$ cat src/rtl/segment_swapchain.sv
// segment_swapchain
//   Segment swap controller for the modulation/STM playback path. It selects
//   which of NUM_SEGMENT buffer segments drives the output and when a newly
//   requested segment takes over. It counts finite repetitions and raises
//   STOP after the last one.
// Ports
//   CLK, RST          clock, asynchronous active-high reset
//   SYS_TIME          64-bit system time used by the SYS_TIME transition mode
//   UPDATE_SETTINGS   one-cycle strobe that latches REQ_SEGMENT/TRANSITION_*
//   REQ_SEGMENT       requested segment
//   TRANSITION_MODE   00 SYNC_IDX, 01 SYS_TIME, 02 GPIO, F0 EXT, FF IMMEDIATE
//   TRANSITION_VALUE  transition time, or GPIO number in the low bits
//   CYCLE/REP/SYNC_IDX  per-segment last index, repeat count, sync index
//   GPIO_IN           synchronised external triggers
//   SEGMENT, STOP     active segment, finite playback complete
//   IDX               per-segment index (registered sync index or local tic)
//   LOOP_DONE         one-cycle pulse per completed finite loop
//   WAITING           high while waiting for a transition trigger
module segment_swapchain #(
  parameter int NUM_SEGMENT = 2,
  parameter int IDX_WIDTH   = 15,
  parameter int REP_WIDTH   = 16,
  parameter int NUM_GPIO    = 4,
  localparam int SEG_W      = $clog2(NUM_SEGMENT),
  localparam int GPIO_W     = $clog2(NUM_GPIO)
) (
  input  logic                 CLK,
  input  logic                 RST,
  input  logic [63:0]          SYS_TIME,
  input  logic                 UPDATE_SETTINGS,
  input  logic [SEG_W-1:0]     REQ_SEGMENT,
  input  logic [7:0]           TRANSITION_MODE,
  input  logic [63:0]          TRANSITION_VALUE,
  input  logic [IDX_WIDTH-1:0] CYCLE    [NUM_SEGMENT],
  input  logic [REP_WIDTH-1:0] REP      [NUM_SEGMENT],
  input  logic [IDX_WIDTH-1:0] SYNC_IDX [NUM_SEGMENT],
  input  logic [NUM_GPIO-1:0]  GPIO_IN,
  output logic [SEG_W-1:0]     SEGMENT,
  output logic                 STOP,
  output logic [IDX_WIDTH-1:0] IDX      [NUM_SEGMENT],
  output logic                 LOOP_DONE,
  output logic                 WAITING
);

  typedef enum logic [1:0] {ST_INFINITE, ST_WAIT, ST_FINITE} state_t;
  typedef enum logic [7:0] {
    MODE_SYNC_IDX  = 8'h00,
    MODE_SYS_TIME  = 8'h01,
    MODE_GPIO      = 8'h02,
    MODE_EXT       = 8'hF0,
    MODE_IMMEDIATE = 8'hFF
  } mode_t;
  typedef enum logic {IDX_SYNC, IDX_TIC} idx_mode_t;

  state_t               state_q, state_d;
  idx_mode_t            idx_mode_q, idx_mode_d;
  logic [SEG_W-1:0]     seg_q, seg_d;
  logic [SEG_W-1:0]     req_seg_q, req_seg_d;
  logic                 stop_q, stop_d;
  logic                 loop_done_q, loop_done_d;
  logic                 ext_mode_q, ext_mode_d;
  logic                 ge_q, ge_d;
  logic                 wait_first_q, wait_first_d;
  logic [7:0]           mode_q, mode_d;
  logic [63:0]          t_trans_q, t_trans_d;
  logic [GPIO_W-1:0]    gpio_sel_q, gpio_sel_d;
  logic [REP_WIDTH-1:0] rep_q, rep_d;
  logic [REP_WIDTH-1:0] loop_cnt_q, loop_cnt_d;
  logic [IDX_WIDTH-1:0] idx_old_q [NUM_SEGMENT];
  logic [IDX_WIDTH-1:0] idx_old_d [NUM_SEGMENT];
  logic [IDX_WIDTH-1:0] tic_idx_q [NUM_SEGMENT];
  logic [IDX_WIDTH-1:0] tic_idx_d [NUM_SEGMENT];

  logic [NUM_SEGMENT-1:0] chg, wrap;
  logic                   complete, start, tic_start;

  always_comb begin
    for (int unsigned i = 0; i < NUM_SEGMENT; i++) begin
      chg[i]  = idx_old_q[i] != SYNC_IDX[i];
      wrap[i] = chg[i] && (SYNC_IDX[i] == '0);
      IDX[i]  = (idx_mode_q == IDX_TIC) ? tic_idx_q[i] : idx_old_q[i];
    end
  end

  assign idx_old_d = SYNC_IDX;
  assign ge_d      = SYS_TIME >= t_trans_q;

  always_comb begin
    state_d      = state_q;
    idx_mode_d   = idx_mode_q;
    seg_d        = seg_q;
    req_seg_d    = req_seg_q;
    stop_d       = stop_q;
    loop_done_d  = 1'b0;
    ext_mode_d   = ext_mode_q;
    wait_first_d = 1'b0;
    mode_d       = mode_q;
    t_trans_d    = t_trans_q;
    gpio_sel_d   = gpio_sel_q;
    rep_d        = rep_q;
    loop_cnt_d   = loop_cnt_q;
    tic_idx_d    = tic_idx_q;
    complete     = 1'b0;
    start        = 1'b0;
    tic_start    = 1'b0;

    if (UPDATE_SETTINGS) begin
      // rep is latched in both branches: an immediate finite swap still
      // needs it for the loop count compare.
      rep_d = REP[REQ_SEGMENT];
      if ((REP[REQ_SEGMENT] == '1) || (TRANSITION_MODE == MODE_IMMEDIATE)) begin
        seg_d      = REQ_SEGMENT;
        stop_d     = 1'b0;
        idx_mode_d = IDX_SYNC;
        ext_mode_d = (TRANSITION_MODE == MODE_EXT);
        loop_cnt_d = '0;
        state_d    = (REP[REQ_SEGMENT] == '1) ? ST_INFINITE : ST_FINITE;
      end else begin
        req_seg_d    = REQ_SEGMENT;
        mode_d       = TRANSITION_MODE;
        t_trans_d    = TRANSITION_VALUE;
        gpio_sel_d   = TRANSITION_VALUE[GPIO_W-1:0];
        wait_first_d = 1'b1;
        state_d      = ST_WAIT;
      end
    end else begin
      case (state_q)
        ST_INFINITE: begin
          if (ext_mode_q && wrap[seg_q])
            seg_d = (seg_q == SEG_W'(NUM_SEGMENT - 1)) ? '0 : seg_q + 1'b1;
        end
        ST_WAIT: begin
          case (mode_q)
            MODE_SYNC_IDX: start = wrap[req_seg_q];
            // ge_q on the first cycle still reflects the previous t_trans.
            MODE_SYS_TIME: begin
              start     = ge_q && !wait_first_q;
              tic_start = 1'b1;
            end
            MODE_GPIO: begin
              start     = chg[req_seg_q] && GPIO_IN[gpio_sel_q];
              tic_start = 1'b1;
            end
            default: start = 1'b0;
          endcase
          if (start) begin
            stop_d     = 1'b0;
            loop_cnt_d = '0;
            seg_d      = req_seg_q;
            state_d    = ST_FINITE;
            idx_mode_d = tic_start ? IDX_TIC : IDX_SYNC;
            if (tic_start) tic_idx_d[req_seg_q] = '0;
          end
        end
        ST_FINITE: begin
          if (idx_mode_q == IDX_SYNC) begin
            complete = wrap[seg_q];
          end else if (chg[seg_q]) begin
            if (tic_idx_q[seg_q] == CYCLE[seg_q]) begin
              tic_idx_d[seg_q] = '0;
              complete         = 1'b1;
            end else begin
              tic_idx_d[seg_q] = tic_idx_q[seg_q] + 1'b1;
            end
          end
          if (complete && !stop_q) begin
            loop_done_d = 1'b1;
            if (loop_cnt_q == rep_q) stop_d = 1'b1;
            else                     loop_cnt_d = loop_cnt_q + 1'b1;
          end
        end
        default: state_d = ST_INFINITE;
      endcase
    end
  end

  always_ff @(posedge CLK or posedge RST) begin
    if (RST) begin
      state_q      <= ST_INFINITE;
      idx_mode_q   <= IDX_SYNC;
      seg_q        <= '0;
      req_seg_q    <= '0;
      stop_q       <= 1'b0;
      loop_done_q  <= 1'b0;
      ext_mode_q   <= 1'b0;
      ge_q         <= 1'b0;
      wait_first_q <= 1'b0;
      mode_q       <= '0;
      t_trans_q    <= '0;
      gpio_sel_q   <= '0;
      rep_q        <= '0;
      loop_cnt_q   <= '0;
      idx_old_q    <= '{default: '0};
      tic_idx_q    <= '{default: '0};
    end else begin
      state_q      <= state_d;
      idx_mode_q   <= idx_mode_d;
      seg_q        <= seg_d;
      req_seg_q    <= req_seg_d;
      stop_q       <= stop_d;
      loop_done_q  <= loop_done_d;
      ext_mode_q   <= ext_mode_d;
      ge_q         <= ge_d;
      wait_first_q <= wait_first_d;
      mode_q       <= mode_d;
      t_trans_q    <= t_trans_d;
      gpio_sel_q   <= gpio_sel_d;
      rep_q        <= rep_d;
      loop_cnt_q   <= loop_cnt_d;
      idx_old_q    <= idx_old_d;
      tic_idx_q    <= tic_idx_d;
    end
  end

  assign SEGMENT   = seg_q;
  assign STOP      = stop_q;
  assign LOOP_DONE = loop_done_q;
  assign WAITING   = (state_q == ST_WAIT);

endmodule

$ cat config.mk
export PLATFORM = ihp-sg13g2
export DESIGN_NAME = segment_swapchain
export DESIGN_NICKNAME = d
export VERILOG_FILES = /design/src/rtl/segment_swapchain.sv
export SDC_FILE = /design/constraint.sdc
export NUM_CORES = 1
export LEC_CHECK = 0
export ABC_AREA = 0
export BUFFER_PORTS_ARGS = -buffer_cell sg13g2_buf_2
export CAP_MARGIN = 20
export CORE_MARGIN = 25
export CORE_UTILIZATION = 50
export DETAILED_ROUTE_END_ITERATION = 10
export PLACE_DENSITY = 0.82
export SLEW_MARGIN = 20
export SYNTH_ARGS = -nofsm -noshare
export SYNTH_HDL_FRONTEND = slang
export SYNTH_SLANG_ARGS = --single-unit
export TNS_END_PERCENT = 50
$ cat constraint.sdc
create_clock -name CLK -period 2.9 [get_ports CLK]
set_input_delay 0 -clock CLK [delete_from_list [all_inputs] [get_ports CLK]]
set_output_delay 0 -clock CLK [all_outputs]
set_load 0.02 [all_outputs]
$ cat ihp-sg13g2_excerpts/config.mk
# Some lines of ihp-sg13g2/config.mk
# The design's config.mk overrides what is set with ?=.
export DONT_USE_CELLS += \
sg13g2_lgcp_1 \
sg13g2_sighold \
sg13g2_slgcp_1 \
sg13g2_dfrbp_2
export CORE_MARGIN ?= 17.5
export PLACE_DENSITY ?= 0.65
export MIN_ROUTING_LAYER    ?= Metal2
export MAX_ROUTING_LAYER    ?= Metal5
$ cat ihp-sg13g2_excerpts/tech.lef
# Some lines of ihp-sg13g2/lef/sg13g2_tech.lef
LAYER Metal1
  TYPE ROUTING ;
  DIRECTION HORIZONTAL ;
  PITCH 0.42 ;
  WIDTH 0.16 ;
END Metal1
LAYER Metal2
  TYPE ROUTING ;
  DIRECTION VERTICAL ;
  PITCH 0.48 ;
  WIDTH 0.20 ;
END Metal2
LAYER Metal3
  TYPE ROUTING ;
  DIRECTION HORIZONTAL ;
  PITCH 0.42 ;
  WIDTH 0.20 ;
END Metal3
LAYER Metal4
  TYPE ROUTING ;
  DIRECTION VERTICAL ;
  PITCH 0.48 ;
  WIDTH 0.20 ;
END Metal4
LAYER Metal5
  TYPE ROUTING ;
  DIRECTION HORIZONTAL ;
  PITCH 0.42 ;
  WIDTH 0.20 ;
END Metal5
# Some lines of ihp-sg13g2/lef/sg13g2_stdcell.lef
SITE CoreSite
  CLASS CORE ;
  SIZE 0.48 BY 3.78 ;
END CoreSite
$ cat ihp-sg13g2_excerpts/setRC.tcl
# Some lines of ihp-sg13g2/setRC.tcl
# Resistance in kohm and capacitance in pF, per um of wire. Final timing uses extracted values instead.
set_layer_rc -layer Metal2 -resistance 2.53519E-03 -capacitance 1.69121E-04
set_layer_rc -layer Metal3 -resistance 1.54329E-03 -capacitance 1.82832E-04
set_layer_rc -layer Metal4 -resistance 6.31424E-04 -capacitance 1.66454E-04
set_layer_rc -layer Metal5 -resistance 6.84051E-04 -capacitance 8.57431E-05
set_wire_rc -signal -resistance 2.07259E-03 -capacitance 1.73072E-04
set_wire_rc -clock -resistance 2.48603E-03 -capacitance 1.44812E-04
$ cat ihp-sg13g2_excerpts/cells.lib
/* An excerpt, not the whole library; the values are those that the flow read. Cells: for some kinds
   of gate, the type with the most instances after synthesis (run 1). Some cells of the worst setup
   path after synthesis (run 1) are included. Some of that path's arcs have their delay table, in
   full. Everything else is left out. */
/* ihp-sg13g2/lib/sg13g2_stdcell_typ_1p20V_25C.lib */
library (sg13g2_stdcell_typ_1p20V_25C) {
  delay_model : table_lookup;
  capacitive_load_unit (1,pf);
  leakage_power_unit : "1pW";
  time_unit : "1ns";
  voltage_unit : "1V";
  input_threshold_pct_fall : 50;
  input_threshold_pct_rise : 50;
  nom_temperature : 25;
  nom_voltage : 1.2;
  output_threshold_pct_fall : 50;
  output_threshold_pct_rise : 50;
  slew_lower_threshold_pct_fall : 20;
  slew_lower_threshold_pct_rise : 20;
  slew_upper_threshold_pct_fall : 80;
  slew_upper_threshold_pct_rise : 80;
  operating_conditions (sg13g2_stdcell_typ_1p20V_25C) {
    process : 1;
    temperature : 25;
    voltage : 1.2;
  }
  lu_table_template (TIMING_DELAY_7x7ds1) {
    variable_1 : input_net_transition;
    variable_2 : total_output_net_capacitance;
  }
  cell (sg13g2_and4_1) {
    area : 14.5152;
    pin (X) {
      direction : "output";
      function : "(A*B*C*D)";
      max_capacitance : 0.3;
      timing () {
        related_pin : "A";
        timing_sense : positive_unate;
        timing_type : combinational;
        cell_rise (TIMING_DELAY_7x7ds1) {
          index_1 ("0.0186, 0.0966, 0.174, 0.3294, 0.6408, 1.263, 2.5074");
          index_2 ("0.001, 0.0234, 0.039, 0.0648, 0.108, 0.18, 0.3");
          values ( \
            "0.113783, 0.19665, 0.242218, 0.314731, 0.434768, 0.634549, 0.966897", \
            "0.14386, 0.227413, 0.2729, 0.345443, 0.465448, 0.665044, 0.997441", \
            "0.168425, 0.252895, 0.298685, 0.371451, 0.491633, 0.691146, 1.02355", \
            "0.205512, 0.291996, 0.338017, 0.410977, 0.531537, 0.730977, 1.06367", \
            "0.258575, 0.351427, 0.397371, 0.469836, 0.589715, 0.788515, 1.12142", \
            "0.332953, 0.439785, 0.486001, 0.559043, 0.678693, 0.87797, 1.20978", \
            "0.438103, 0.566954, 0.618976, 0.693217, 0.813993, 1.01386, 1.3455" \
          );
        }
      }
    }
    pin (A) {
      direction : "input";
      capacitance : 0.00236977;
    }
    pin (B) {
      direction : "input";
      capacitance : 0.00249579;
    }
    pin (C) {
      direction : "input";
      capacitance : 0.00249119;
    }
    pin (D) {
      direction : "input";
      capacitance : 0.00249915;
    }
  }
  cell (sg13g2_buf_2) {
    area : 9.072;
    pin (X) {
      direction : "output";
      function : "A";
      max_capacitance : 0.6;
      timing () {
        related_pin : "A";
        timing_sense : positive_unate;
        timing_type : combinational;
        cell_rise (TIMING_DELAY_7x7ds1) {
          index_1 ("0.0186, 0.0966, 0.174, 0.3294, 0.6408, 1.263, 2.5074");
          index_2 ("0.001, 0.0468, 0.078, 0.1296, 0.216, 0.36, 0.6");
          values ( \
            "0.0560683, 0.126202, 0.169967, 0.241918, 0.362315, 0.562233, 0.895548", \
            "0.0935084, 0.164723, 0.20844, 0.280341, 0.400506, 0.601202, 0.934418", \
            "0.117733, 0.190429, 0.234213, 0.306203, 0.42641, 0.626761, 0.960431", \
            "0.152792, 0.229717, 0.272788, 0.344359, 0.46425, 0.664215, 0.997503", \
            "0.200937, 0.287749, 0.330368, 0.401223, 0.520785, 0.719891, 1.05289", \
            "0.26609, 0.368462, 0.411913, 0.48229, 0.601108, 0.800279, 1.13212", \
            "0.354724, 0.48041, 0.528316, 0.600564, 0.719995, 0.917843, 1.24889" \
          );
        }
      }
    }
    pin (A) {
      direction : "input";
      capacitance : 0.00261926;
    }
  }
  cell (sg13g2_dfrbpq_1) {
    area : 48.9888;
    cell_leakage_power : 510.516;
    pin (Q) {
      direction : "output";
      function : "IQ";
      max_capacitance : 0.3;
    }
    pin (CLK) {
      direction : "input";
      capacitance : 0.00276968;
    }
    pin (D) {
      direction : "input";
      capacitance : 0.00141962;
    }
    pin (RESET_B) {
      direction : "input";
      capacitance : 0.00508666;
    }
    ff (IQ,IQN) {
      clear : "RESET_B'";
      clocked_on : "CLK";
      next_state : "D";
    }
  }
  cell (sg13g2_mux2_1) {
    area : 18.144;
    cell_leakage_power : 246.339;
    pin (X) {
      direction : "output";
      function : "(!S*A0)+(S*A1)";
      max_capacitance : 0.3;
    }
    pin (A0) {
      direction : "input";
      capacitance : 0.00278055;
    }
    pin (A1) {
      direction : "input";
      capacitance : 0.00288461;
    }
    pin (S) {
      direction : "input";
      capacitance : 0.00505031;
    }
  }
  cell (sg13g2_o21ai_1) {
    area : 9.072;
    cell_leakage_power : 126.64;
    pin (Y) {
      direction : "output";
      function : "!((A1+A2)*B1)";
      max_capacitance : 0.3;
    }
    pin (A1) {
      direction : "input";
      capacitance : 0.00337155;
    }
    pin (A2) {
      direction : "input";
      capacitance : 0.0033406;
    }
    pin (B1) {
      direction : "input";
      capacitance : 0.00320963;
    }
  }
}
== The excerpt's cells in the synthesized netlist (run 1) ==
Instances and area
  dfrbpq_1: number 174, total area 8524.1 um2
  mux2_1: number 97, total area 1760.0 um2
  o21ai_1: number 86, total area 780.2 um2
  buf_2: number 22, total area 199.6 um2
  and4_1: number 5, total area 72.6 um2
  types not in the excerpt (32): number 761, total area 7863.2 um2
  total: number 1145, total area 19199.5 um2

== Worst setup path after synthesis (run 1), arc by arc ==
Ideal clock, no wire load.
Launch
  path kind: register -> register
  launch clock arrival: 0.0000 ns
Arcs
  dfrbpq_1: timing arc CLK->Q, edge in and out rise->rise, slew at the input 0.0000 ns, fanout 2, load capacitance 0.0287 pF, arc delay 0.2272 ns, output arrival 0.2272 ns
  buf_8: timing arc A->X, edge in and out rise->rise, slew at the input 0.1244 ns, fanout 6, load capacitance 0.0314 pF, arc delay 0.1147 ns, output arrival 0.3419 ns
  buf_8: timing arc A->X, edge in and out rise->rise, slew at the input 0.0337 ns, fanout 10, load capacitance 0.0367 pF, arc delay 0.0772 ns, output arrival 0.4191 ns
  nand3_1: timing arc A->Y, edge in and out rise->fall, slew at the input 0.0322 ns, fanout 2, load capacitance 0.0060 pF, arc delay 0.0790 ns, output arrival 0.4981 ns
  a22oi_1: timing arc A1->Y, edge in and out fall->rise, slew at the input 0.0771 ns, fanout 1, load capacitance 0.0027 pF, arc delay 0.0851 ns, output arrival 0.5832 ns
  buf_2: timing arc A->X, edge in and out rise->rise, slew at the input 0.0671 ns, fanout 5, load capacitance 0.0154 pF, arc delay 0.1016 ns, output arrival 0.6848 ns
  and4_1: timing arc A->X, edge in and out rise->rise, slew at the input 0.0446 ns, fanout 1, load capacitance 0.0027 pF, arc delay 0.1300 ns, output arrival 0.8148 ns
  buf_2: timing arc A->X, edge in and out rise->rise, slew at the input 0.0378 ns, fanout 4, load capacitance 0.0144 pF, arc delay 0.0858 ns, output arrival 0.9006 ns
  and2_1: timing arc A->X, edge in and out rise->rise, slew at the input 0.0416 ns, fanout 3, load capacitance 0.0118 pF, arc delay 0.1093 ns, output arrival 1.0099 ns
  nand2_1: timing arc B->Y, edge in and out rise->fall, slew at the input 0.0613 ns, fanout 1, load capacitance 0.0051 pF, arc delay 0.0667 ns, output arrival 1.0765 ns
  xnor2_1: timing arc B->Y, edge in and out fall->fall, slew at the input 0.0520 ns, fanout 1, load capacitance 0.0028 pF, arc delay 0.0932 ns, output arrival 1.1698 ns
  mux2_1: timing arc A1->X, edge in and out fall->fall, slew at the input 0.0402 ns, fanout 2, load capacitance 0.0063 pF, arc delay 0.1235 ns, output arrival 1.2933 ns
  o21ai_1: timing arc A2->Y, edge in and out fall->rise, slew at the input 0.0449 ns, fanout 1, load capacitance 0.0014 pF, arc delay 0.0713 ns, output arrival 1.3646 ns
End of the path
  data arrival time: 1.3646 ns
  required time: 2.7729 ns
  setup slack: 1.4082 ns

==> results, run 1 <==
- The run finished, with violations left.
- The checks that failed: max-fanout violations.
- After detailed routing, the number of remaining DRC violations is 0.
- The share of total power dissipated in the clock network is 0.345.
- In the finished design, the share of the clock period the worst path needs comes to 0.699.
- The switching power total is 1.49 mW.
- The area of the core region is 0.0377 sq mm.
- Of all nets on the critical path, the largest fanout is 8.
- Global routing finished with a remaining overflow of 0.
- Synthesis instantiated 37 different standard cells from the library.
- The startpoint type of the worst setup path is a flip-flop.
- The total CTS buffers is 49.
- STA classifies the critical path endpoint as a flip-flop.
- The startpoint of the worst register-to-register path is mode_q[6].
- The combinational share of power is 0.164.
- The total setup violations reported at the end of the flow is 0.
- In this run, synthesis produced a sequential element count of 174.
- VDD sags by at most 5.92 mV.
- The number of top-level design ports is 270.
- Setup total negative slack on the finished layout was measured at 0 ps.
- The smallest clock period supported by the final layout is computed as 2030 ps.
- The average cell area after synthesis is 16.8 sq um.
- With fillers left out, the area of the finished cells amounts to 0.0253 sq mm.
- The worst hold path terminates at ge_q.
- Relative to the synthesized area, the layout overhead comes to 31.7%.
- The tool flagged a number of max-cap violations equal to 0.
- Across the routed clock network, the largest skew measured is 12.7 ps.
- Synthesis produced a netlist with a net count of 1381.
- The transition time of the tightest slew-check pin is 664 ps.
- The quantity of I/O buffers inserted on ports is 269.
- Dividing the detail-routed wire length by the instance count gives 32.2 um.
- The via count of the first global-routing pass is 10512.
- For this run, the number of Yosys warnings is 1.
- The residual antenna-violating net count after detailed routing is 0.
- The internal portion of total power is 5.62 mW.
- Of the cells placed in the final design, the portion with a size suffix greater than 1 is 0.209.
- The number of instances on the worst hold path is 5.
- The number of antenna diodes in the final layout is 0.
- The mapped netlist covers 0.0192 sq mm.
- The die covers 0.0605 sq mm.
- Setup repair after global routing left no endpoint under its margin.
- The number of sinks handled by clock tree synthesis is 174.
- The post-synthesis cell count is 1145.
- For the worst setup path, the data arrival time is 2270 ps.
- The clock-pin slew of the registers on the worst-case setup and hold paths is 30 ps.
- The routed layout has 10384 vias.
- The die width is 246 um.
- The worst hold path begins at SYS_TIME[40].
- The iteration-0 DRC count of the detailed router is 814.
- The worst register-to-register path ends at tic_idx_q[21].
- The class of the most critical setup path is reg2reg.
- The max-slew violation count is 0.
- The buffer type at the clock tree root is sg13g2_buf_8.
- Headroom to the max-slew limit came out at 0.735.
- The post-route total power is 7.12 mW.
- The H-tree depth reported by CTS is 5.
- In this run the cell area measured after placement is 0.0215 sq mm.
- Detailed placement finished with a half-perimeter wire length of 38.3 mm.
- The total power density per cell area is 281 mW/mm^2.
- The number of failing hold endpoints at the final stage was 0.
- The wire length of the first global-routing pass is 78.3 mm.
- The number of gates given a new drive strength after cts is 0.
- The number of rows created at floorplan is 51.
- The die is 246 um tall.
- The path class of the tightest hold or removal check is in2reg.
- In the routed layout, each cell is associated on average with a via count of 6.37.
- The final net count is 1855.
- Of the total power, the share spent switching nets is 0.210.
- Counting cells, the worst reg-to-reg path comes to 10.
- The share of total power dissipated in sequential elements is 0.490.
- The clock tree from TritonCTS is built.
- The number of max-fanout violations in the final report is 1.
- The total number of tap cells is 0.
- The number of detailed-route iterations in the first pass is 5.
- The routability congestion estimate from global placement is 0.619.
- The leakage power of the design is 998 nW.
- For the worst setup path, the data required time is 3140 ps.
- The buffer depth of the longest clock path is 3.
- The worst-skew pair later-pin latency is 380 ps.
- Static timing analysis puts the maximum clock frequency at 493 MHz.
- For this run, the total global-route usage over all layers was measured as 0.112.
- Entering global routing, the biggest net connects 17 pins.
- For this run, the register share of the synthesized area comes to 0.444.
- The initial antenna violation count was 0.
- The most used flip-flop cell after synthesis is sg13g2_dfrbpq_1.
- For flop-to-flop paths, the worst setup slack is 870 ps.
- The total detailed-routing wirelength is 52.6 mm.
- The initial standard-cell utilization of the core is 0.510.
## what timing repair did
action,CTS,global route
hold buffers,138,0
setup buffers,0,0
hold endpoints to repair,125,0
## layer usage
layer,global-route usage,routed length (um)
Metal2,0.276,26700
Metal3,0.175,23100
Metal4,0.00592,2770
Metal5,0,22
## power groups by stage
stage	Sequential [mW]	Combinational, mW	Clock (mW)
2_1_floorplan	3.46	0.724	0
3_3_place_gp	3.50	0.978	0
3_5_place_dp	3.51	1.00	0
4_1_cts	3.48	1.13	2.45
5_1_grt	3.51	1.25	2.57
6_report	3.49	1.17	2.46
## Yosys cell counts, types with 27 or more instances
master	count	area, sq um
sg13g2_o21ai_1	86	780
sg13g2_nor2_1	44	319
sg13g2_xnor2_1	71	1030
sg13g2_nor4_1	41	446
sg13g2_nand2b_1	54	490
sg13g2_a21o_1	44	559
sg13g2_nand4_1	42	457
sg13g2_nor2b_1	41	372
sg13g2_and2_1	27	245
sg13g2_inv_1	77	419
sg13g2_nand3_1	30	272
sg13g2_a21oi_1	52	472
sg13g2_mux2_1	97	1760
sg13g2_buf_1	29	210
sg13g2_dfrbpq_1	174	8520
sg13g2_xor2_1	49	711
sg13g2_nand2_1	69	501
## worst max path at each step
| stage | slack [ps] | end | startpoint | cells past startpoint |
|---|---|---|---|---|
| floorplan | 1190 | LOOP_DONE | RST | 1 |
| global placement | 940 | t_trans_q[48] | REQ_SEGMENT | 12 |
| detailed placement | 810 | t_trans_q[54] | REQ_SEGMENT | 12 |
| CTS | 890 | tic_idx_q[22] | mode_q[6] | 10 |
| global route | 650 | tic_idx_q[21] | mode_q[6] | 10 |
| finish | 870 | tic_idx_q[21] | mode_q[6] | 10 |
## final cells by class
class	instances	area (sq um)
timing repair buffer	491	5310
fill	1697	12400
multi-input combinational	825	9440
sequential	174	8520
clock buffer	49	1500
inverter	78	432
clock inverter	14	76.2
## worst max-delay path, stage by stage, from the launching register on
cell and delay [ps]:
sg13g2_dfrbpq_1 180, sg13g2_or4_1 280, sg13g2_nor4_1 180, sg13g2_a22oi_1 140, sg13g2_a21oi_2 120, sg13g2_nor2_2 70
sg13g2_a221oi_1 350, sg13g2_buf_1 190, sg13g2_buf_1 180, sg13g2_a21o_1 160, sg13g2_o21ai_1 40
## state kept, by name, indices dropped and copies added (netlist names)
signal and flops:
wait_first_q 1, mode_q 8, tic_idx_q 30, idx_mode_q 1
req_seg_q 1, idx_old_q 30, LOOP_DONE 1, ext_mode_q 1
t_trans_q 64, rep_q 16, loop_cnt_q 16, SEGMENT 1
ge_q 1, state_q 2, STOP 1
## cell families after synthesis
group,Yosys count,synth area share
DFF,174,0.444
muxes,98,0.0937
and+or+nand+nor,392,0.190
xor gates and xnor gates,120,0.0907
buffers and inverters,146,0.0643
AOI/OAI and AO/OA,215,0.117
## cells in the final DEF (no fill, tap or decap), types with 44 or more instances in the layout
cell type               n
sg13g2_a21o_1          44
sg13g2_buf_1           78
sg13g2_mux2_1          97
sg13g2_nor2_1          44
sg13g2_buf_2          275
sg13g2_a21oi_1         52
sg13g2_nand2_1         69
sg13g2_nand2b_1        54
sg13g2_inv_1           90
sg13g2_o21ai_1         86
sg13g2_dlygate4sd3_1  138
sg13g2_xnor2_1         71
sg13g2_dfrbpq_1       174
sg13g2_xor2_1          49
## per-stage QoR
step | util | setup slack, ps | hold slack (ps) | instances
2_1_floorplan | - | 1190 | 32.2 | 1145
3_3_place_gp | 0.570 | 944 | 110 | 1430
3_5_place_dp | 0.570 | 812 | 110 | 1430
4_1_cts | 0.672 | 891 | 16.9 | 1631
5_1_grt | 0.672 | 649 | 48.4 | 1631
6_report | 0.672 | 872 | 12.5 | 1631
(Power assumes the default switching activity.)
==> inputs of run 2 (changes only) <==
==> constraint.sdc (replaced) <==
create_clock -name CLK -period 1.7 [get_ports CLK]
set_input_delay 0 -clock CLK [delete_from_list [all_inputs] [get_ports CLK]]
set_output_delay 0 -clock CLK [all_outputs]
set_load 0.02 [all_outputs]
==> run 2 against run 1 <==
- the flow finishes with violations (max-fanout violations, negative setup slack)
- combinational power up 84%
- sequential share of layout area down 0.95 points
- final cell count up 4.4%
- cell area up 3.0%
- register-to-register slack worse by 880 ps
- global-route usage up 0.61 points
- clock power up 72%
- core utilization up 2.0 points
- fmax up 19%
- clock-buffer cell count unchanged
- power up 73%
- largest cell class unchanged
- highest routed layer unchanged
==> results, run 2 (synthesis gave the netlist of run 1 again) <==
- The flow ran to the end, but the final reports show violations.
- The final reports fail on max-fanout violations, negative setup slack.
- The number of inserted diodes is 0 (unchanged).
- The growth of design area from synthesis to finish is 35.6%.
- The total via count after detailed routing is 10781 (+3.8%).
- The area of the die came to 0.0605 sq mm (unchanged).
- The total detailed-routing wirelength is 55.7 mm (+6.0%).
- The capturing point of the worst reg2reg path is loop_cnt_q[8].
- Setup repair after global routing could not meet its margin everywhere.
- The number of failing hold endpoints at the final stage was 0 (unchanged).
- The worst clock skew is 6.46 ps (-6.26 ps).
- The H-tree depth reported by CTS was 5 (unchanged).
- The number of max-fanout violations in the final report is 1 (unchanged).
- The area of the core region is 0.0377 sq mm (unchanged).
- The worst setup path is captured at a flip-flop.
- The iteration-0 DRC count of the detailed router is 853 (+4.8%).
- The number of max-cap violations is 0 (unchanged).
- The startpoint of the tightest hold check path is SYS_TIME[62].
- The maximum number of pins on one net before global-route repair came to 17 (unchanged).
- The class of the worst hold path is in2reg.
- The largest registers in the layout are t_trans_q (64), idx_old_q (30), tic_idx_q (30).
- The top register by number of flip-flops is t_trans_q.
- The combined global-route utilization of all metal layers is 0.118 (+0.00608).
- The largest voltage drop on the vdd net is 13.8 mV (+130%).
- The arrival time at the worst endpoint came to 1960 ps (-310 ps).
- The via count of the first global-routing pass is 10793 (+2.7%).
- The number of instances on the worst hold path is 5 (unchanged).
- The max-slew violation count is 0 (unchanged).
- The pre-CTS setup slack is -39.7 ps (-852 ps).
- The number of sinks handled by clock tree synthesis is 174 (unchanged).
- The quantity of I/O buffers inserted on ports is 269 (unchanged).
- The worst-skew pair later-pin latency is 380 ps (about the same).
- The wire length of the first global-routing pass is 82.1 mm (+4.8%).
- The detailed-route wire length per cell is 32.7 um (+1.5%).
- The worst max-slew margin expressed relative to the limit came to 0.864 (+0.129).
- The routability congestion estimate from global placement is 0.621 (+0.27%).
- Walking the worst path, the cells encountered are xnor2_1 -> nand4_1 -> nor4_2 -> buf_2 -> o21ai_1 -> buf_1 -> nor4_2 -> nor2_2 -> buf_8 -> nand3_1 -> a21o_1.
- The vertical extent of the die is 246 um (unchanged).
- TritonCTS built the clock tree.
- The largest stage delay on the critical path is 200 ps (-150 ps).
- The total power density per cell area is 472 mW/mm^2 (+68%).
- The initial standard-cell utilization of the core is 0.510 (unchanged).
- STA classifies the critical path startpoint as a flip-flop.
- Leaving out fill and tap cells, the most frequent cell in the layout is sg13g2_buf_2.
- The post-detailed-route DRC marker count is 0 (unchanged).
- The transition time of the tightest slew-check pin is 341 ps (-323 ps).
- The final critical-path required period is 1700 ps (-324 ps).
- The startpoint of the worst register-to-register path is idx_old_q[1].
- In the layout the commonest cells are sg13g2_buf_2, sg13g2_dfrbpq_1, sg13g2_dlygate4sd3_1.
- The total setup violations reported at the end of the flow is 2 (+2).
- The cell count of the worst reg-to-reg path was 11 (+1).
- The achievable clock frequency is 587 MHz (+19%).
- The sum of net half-perimeters after detailed placement is 40.4 mm (+5.5%).
- The die width was 246 um (unchanged).
- The residual antenna-violating net count after detailed routing is 0 (unchanged).
- The total number of tap cells is 0 (unchanged).
- The clock-pin slew of the registers on the worst-case setup and hold paths came to 30 ps (about the same).
- The highest fanout seen on the critical path was 7 (-1).
- The share of the clock period used by the worst path after layout is 1.00 (+0.303).
- The via density per instance is 6.33 (-0.57%).
- The terminating pin of the worst hold path is ge_q.
- The buffer depth of the longest clock path was 3 (unchanged).
- The smallest setup slack after layout is -3.94 ps (-876 ps).
- The reg-to-reg setup timing slack is -4 ps (-880 ps).
- The number of detailed-route iterations in the first pass was 5 (unchanged).
- The number of top-level design ports is 270 (unchanged).
- The class of the most critical setup path is reg2reg.
- The number of rows created at floorplan is 51 (unchanged).
- The leakage power of the design is 977 nW (-2.1%).
- The cell with the largest stage delay on the worst path is sg13g2_dfrbpq_2.
- The initial antenna violation count is 0 (unchanged).
- The most numerous cell type found on the critical path is sg13g2_nor4_2.
- The proportion of layout cells with a drive suffix above 1 is 0.223 (+0.0135).
- The final net count came to 1927 (+3.9%).
- The post-route total power is 12.3 mW (+73%).
- The total CTS buffers is 49 (unchanged).
- Clock tree synthesis selected as its root buffer the cell sg13g2_buf_8.
- The number of flip-flops under the largest register name was 64 (unchanged).
- The worst path required time was 1960 ps (-1180 ps).
- The total congestion overflow was 0 (unchanged).
[run 2: changes by cell type in the layout (fill, tap and decap cells not counted), moves of 4 or more]
cell,previous run,this run
sg13g2_buf_1,78,120
sg13g2_buf_2,275,290
sg13g2_buf_4,0,11
sg13g2_buf_8,33,37
[run 2: worst max-delay path by stage]
stage | start | to | slack (ps) | cells after the start
6_report | idx_old_q[1] | loop_cnt_q[8] | -4 | 11
3_5_place_dp | mode_q[7] | tic_idx_q[11] | -40 | 10
3_3_place_gp | idx_old_q[1] | SEGMENT | 80 | 9
2_1_floorplan | SEGMENT | tic_idx_q[14] | 210 | 12
5_1_grt | idx_old_q[1] | loop_cnt_q[5] | -120 | 11
4_1_cts | idx_old_q[18] | loop_cnt_q[10] | 1 | 9
[run 2: worst max-delay path: cells and delay by family (launching register included)]
family	cells	cell delay, ps
AO/OA/AOI/OAI	2	210
flip-flops	1	200
AND/OR/NAND/NOR	5	640
XOR/XNOR	1	160
buffers and inverters	3	360
[run 2: metrics by stage]
step	util	cell area [sq um]	hold slack [ps]	setup TNS (ps)	std cells
after global routing	0.691	26000	12.9	-2620	1703
after floorplan	-	19200	32.2	0	1145
final	0.691	26000	12.9	-5.11	1703
after detailed placement	0.584	22000	109	-318	1486
after global placement	0.584	22000	110	0	1486
after CTS	0.686	25800	18.3	0	1690
[run 2: what timing repair did]
action,in CTS,in global routing
setup endpoints to repair,29,49
resized for setup,1,19
pin swaps,5,13
hold buffers,138,0
endpoints found under the hold margin,126,0
setup buffers,3,13
[run 2: routing by layer]
layer	track usage	up-vias	wire, um
Metal1	-	5225	-
Metal4	0.00782	2	3200
Metal3	0.178	484	24000
Metal5	0	-	6
Metal2	0.298	5070	28600
[run 2: final cells by class]
| cell class | instances | area (sq um) |
|---|---|---|
| flip-flops and latches | 174 | 8530 |
| clock buffers | 49 | 1500 |
| inverters | 78 | 435 |
| fillers | 1589 | 11600 |
| repair buffers | 563 | 6010 |
| clock inverters | 14 | 76.2 |
| multi-input cells | 825 | 9490 |
[run 2: where the power goes]
group | total (mW) | switching [mW] | internal (mW)
clock network | 4.22 | 1.40 | 2.82
logic | 2.15 | 1.06 | 1.09
registers | 5.92 | 0.178 | 5.74
==> inputs of run 3 (changes only) <==
--- a/config.mk
+++ b/config.mk
@@ -11,7 +11,7 @@
 export CORE_MARGIN = 25
 export CORE_UTILIZATION = 50
 export DETAILED_ROUTE_END_ITERATION = 10
-export PLACE_DENSITY = 0.82
+export PLACE_DENSITY = 0.86
 export SLEW_MARGIN = 20
 export SYNTH_ARGS = -nofsm -noshare
 export SYNTH_HDL_FRONTEND = slang
==> run 3 against run 2 <==
- the run still ends with max-fanout violations, negative setup slack unresolved
- final cell count decreased by 0.23%
- sequential cell count unchanged
- routed wire length decreased by 0.68%
- via count increased by 1.2%
- clock-buffer cell count unchanged
- setup slack got worse by 21 ps
- critical path depth unchanged
- power decreased by 0.25%
- first-iteration DRC count increased by 5.6%
- non-clock buffer count decreased by 4
- highest routed layer unchanged
==> results, run 3 (synthesis gave the netlist of run 1 again) <==
- The run finished, with violations left.
- The final reports fail on max-fanout violations, negative setup slack.
- The class of the worst hold path is in2reg.
- The via count of the first global-routing pass is 10726 (-0.62%).
- The number of sinks handled by clock tree synthesis came to 174 (unchanged).
- The largest voltage drop on the vdd net came to 8.25 mV (-40%).
- The register area came to 0.00853 sq mm (about the same).
- The pre-CTS setup slack is -29.9 ps (+9.85 ps).
- The top cell types in the final layout, fill and taps aside, are sg13g2_buf_2, sg13g2_dfrbpq_1, sg13g2_dlygate4sd3_1.
- The initial standard-cell utilization of the core was 0.510 (unchanged).
- The clock-pin slew of the registers on the worst-case setup and hold paths came to 30 ps (about the same).
- In this run the critical register-to-register path is launched from idx_old_q[0].
- The post-place instance area came to 0.0220 sq mm (+0.13%).
- The H-tree depth reported by CTS is 5 (unchanged).
- The number of inserted diodes is 0 (unchanged).
- The smallest setup slack after layout is -24.9 ps (-20.9 ps).
- STA classifies the critical path endpoint as a flip-flop.
- The arrival time at the worst endpoint is 1970 ps (about the same).
- The cell area after layout is 0.0260 sq mm (-0.21%).
- The clock tree from TritonCTS is built.
- The total area of multi-input combinational cells is 0.00949 sq mm (about the same).
- The achievable clock frequency came to 580 MHz (-1.2%).
- The quantity of I/O buffers inserted on ports came to 269 (unchanged).
- The share of the clock period used by the worst path after layout is 1.01 (+0.0123).
- The number of flip-flops under the largest register name came to 64 (unchanged).
- The number of placed cells counting well taps is 1493 (+0.47%).
- The total via count after detailed routing is 10912 (+1.2%).
- The initial antenna violation count is 0 (unchanged).
- The total power density per cell area is 472 mW/mm^2 (about the same).
- The proportion of layout cells with a drive suffix above 1 is 0.222 (-0.000653).
- The number of max-cap violations is 0 (unchanged).
- The number of detailed-route iterations in the first pass was 5 (unchanged).
- The startpoint type of the worst setup path is a flip-flop.
- More flip-flops sit in one register than any other, and that register is t_trans_q.
- The detailed-route wire length per cell is 32.6 um (-0.45%).
- The class of the most critical setup path is reg2reg.
- The leakage power of the design is 979 nW (+0.24%).
- The worst-skew pair later-pin latency is 370 ps (about the same).
- The sum of net half-perimeters after detailed placement is 40.3 mm (-0.16%).
- The worst hold path begins at SYS_TIME[40].
- The total CTS buffers was 49 (unchanged).
- The end-of-flow core utilization is 0.690 (-0.00144).
- The total number of tap cells is 0 (unchanged).
- Leaving out fill and tap cells, the most frequent cell in the layout is sg13g2_buf_2.
- The residual antenna-violating net count after detailed routing is 0 (unchanged).
- The area of the die is 0.0605 sq mm (unchanged).
- The worst max-slew margin expressed relative to the limit is 0.876 (+0.0124).
- The worst clock skew is 8.20 ps (+1.74 ps).
- The final net count was 1923 (-0.21%).
- The wire length of the first global-routing pass was 81.1 mm (-1.2%).
- The transition time of the tightest slew-check pin is 310 ps (-31.1 ps).
- The growth of design area from synthesis to finish is 35.3%.
- The max-slew violation count was 0 (unchanged).
- The die width is 246 um (unchanged).
- The number of failing hold endpoints at the final stage is 0 (unchanged).
- Setup repair after global routing could not meet its margin everywhere.
- The final critical-path required period was 1720 ps (+20.9 ps).
- The buffer depth of the longest clock path is 3 (unchanged).
- The worst path required time is 1950 ps (about the same).
- The post-route total power is 12.3 mW (-0.25%).
- The largest registers in the layout are t_trans_q (64), idx_old_q (30), tic_idx_q (30).
- The highest fanout seen on the critical path came to 4 (-3).
- The number of max-fanout violations in the final report was 1 (unchanged).
- The number of rows created at floorplan is 51 (unchanged).
- The count of non-filler cells in the finished layout was 1699 (-0.23%).
- The iteration-0 DRC count of the detailed router is 901 (+5.6%).
- The fill cell total of the finished layout is 1590 (+0.063%).
- The combined global-route utilization of all metal layers came to 0.116 (-0.00167).
- The post-detailed-route DRC marker count is 0 (unchanged).
- The number of top-level design ports is 270 (unchanged).
- The area of the core region is 0.0377 sq mm (unchanged).
- The total congestion overflow was 0 (unchanged).
- The vertical extent of the die is 246 um (unchanged).
- The via density per instance is 6.42 (+1.5%).
- The maximum number of pins on one net before global-route repair is 17 (unchanged).
- The buffer type at the clock tree root is sg13g2_buf_8.
- The total detailed-routing wirelength is 55.3 mm (-0.68%).
- The total setup violations reported at the end of the flow is 5 (+3).
- The worst setup path startpoint is idx_old_q[0].
- The routability congestion estimate from global placement is 0.635 (+2.3%).
-- run 3: cell types whose count changed in the layout (fill, tap and decap cells not counted), sizes merged --
cell | previous run | this run
buf | 474 | 471
dlygate4sd3 | 138 | 137
-- run 3: layout make-up --
| class | instances | area share |
|---|---|---|
| multi-input combinational | 825 | 0.365 |
| sequential | 174 | 0.328 |
| timing repair buffer | 559 | 0.229 |
| clock buffer | 49 | 0.0579 |
| inverter | 78 | 0.0168 |
| clock inverter | 14 | 0.00293 |
-- run 3: layer usage --
| layer | GRT usage | wire, um | vias to the layer above | share of wire |
|---|---|---|---|---|
| Metal1 | - | - | 5213 | - |
| Metal2 | 0.288 | 27900 | 5170 | 0.50 |
| Metal3 | 0.180 | 24100 | 527 | 0.43 |
| Metal4 | 0.00867 | 3410 | 2 | 0.062 |
| Metal5 | 0 | 1 | - | 0.000018 |
-- run 3: final timing paths --
path	endpoint	slack (ps)	cells past startpoint
worst max-delay path	loop_cnt_q[2]	-20	11
min in group asynchronous	t_trans_q[12]	240	3
max in group asynchronous	idx_old_q[26]	790	6
worst min-delay path	ge_q	7	5
worst min register to register	ext_mode_q	290	2
worst max register to register	loop_cnt_q[2]	-20	11
-- run 3: power by group --
group	switching, mW	internal (mW)	total [mW]
Combinational	1.07	1.09	2.16
Clock	1.36	2.82	4.18
Sequential	0.180	5.74	5.92
-- run 3: what timing repair did --
action                                 CTS  global route
endpoints found under the hold margin  126             0
gates resized for setup                  0            21
hold buffers                           137             0
pin swaps                                2            21
setup buffers                            2             4
setup endpoints to repair               31            56
-- run 3: through the flow --
stage               setup TNS, ps  hold slack [ps]
finish                      -59.2             7.38
global route                -3460             24.2
CTS                             0             1.22
detailed placement           -143              110
global placement                0              110
floorplan                       0             32.2
-- run 3: worst max-delay path, stage by stage, from the launching register on --
cell             delay [ps]
sg13g2_dfrbpq_1         190
sg13g2_xnor2_1          110
sg13g2_nand4_1          180
sg13g2_nor4_2           180
sg13g2_buf_2            140
sg13g2_buf_1             80
sg13g2_o21ai_1           90
sg13g2_nor4_2           230
sg13g2_nor2_2           130
sg13g2_buf_2            130
sg13g2_nand3_1           50
sg13g2_a21o_1           120
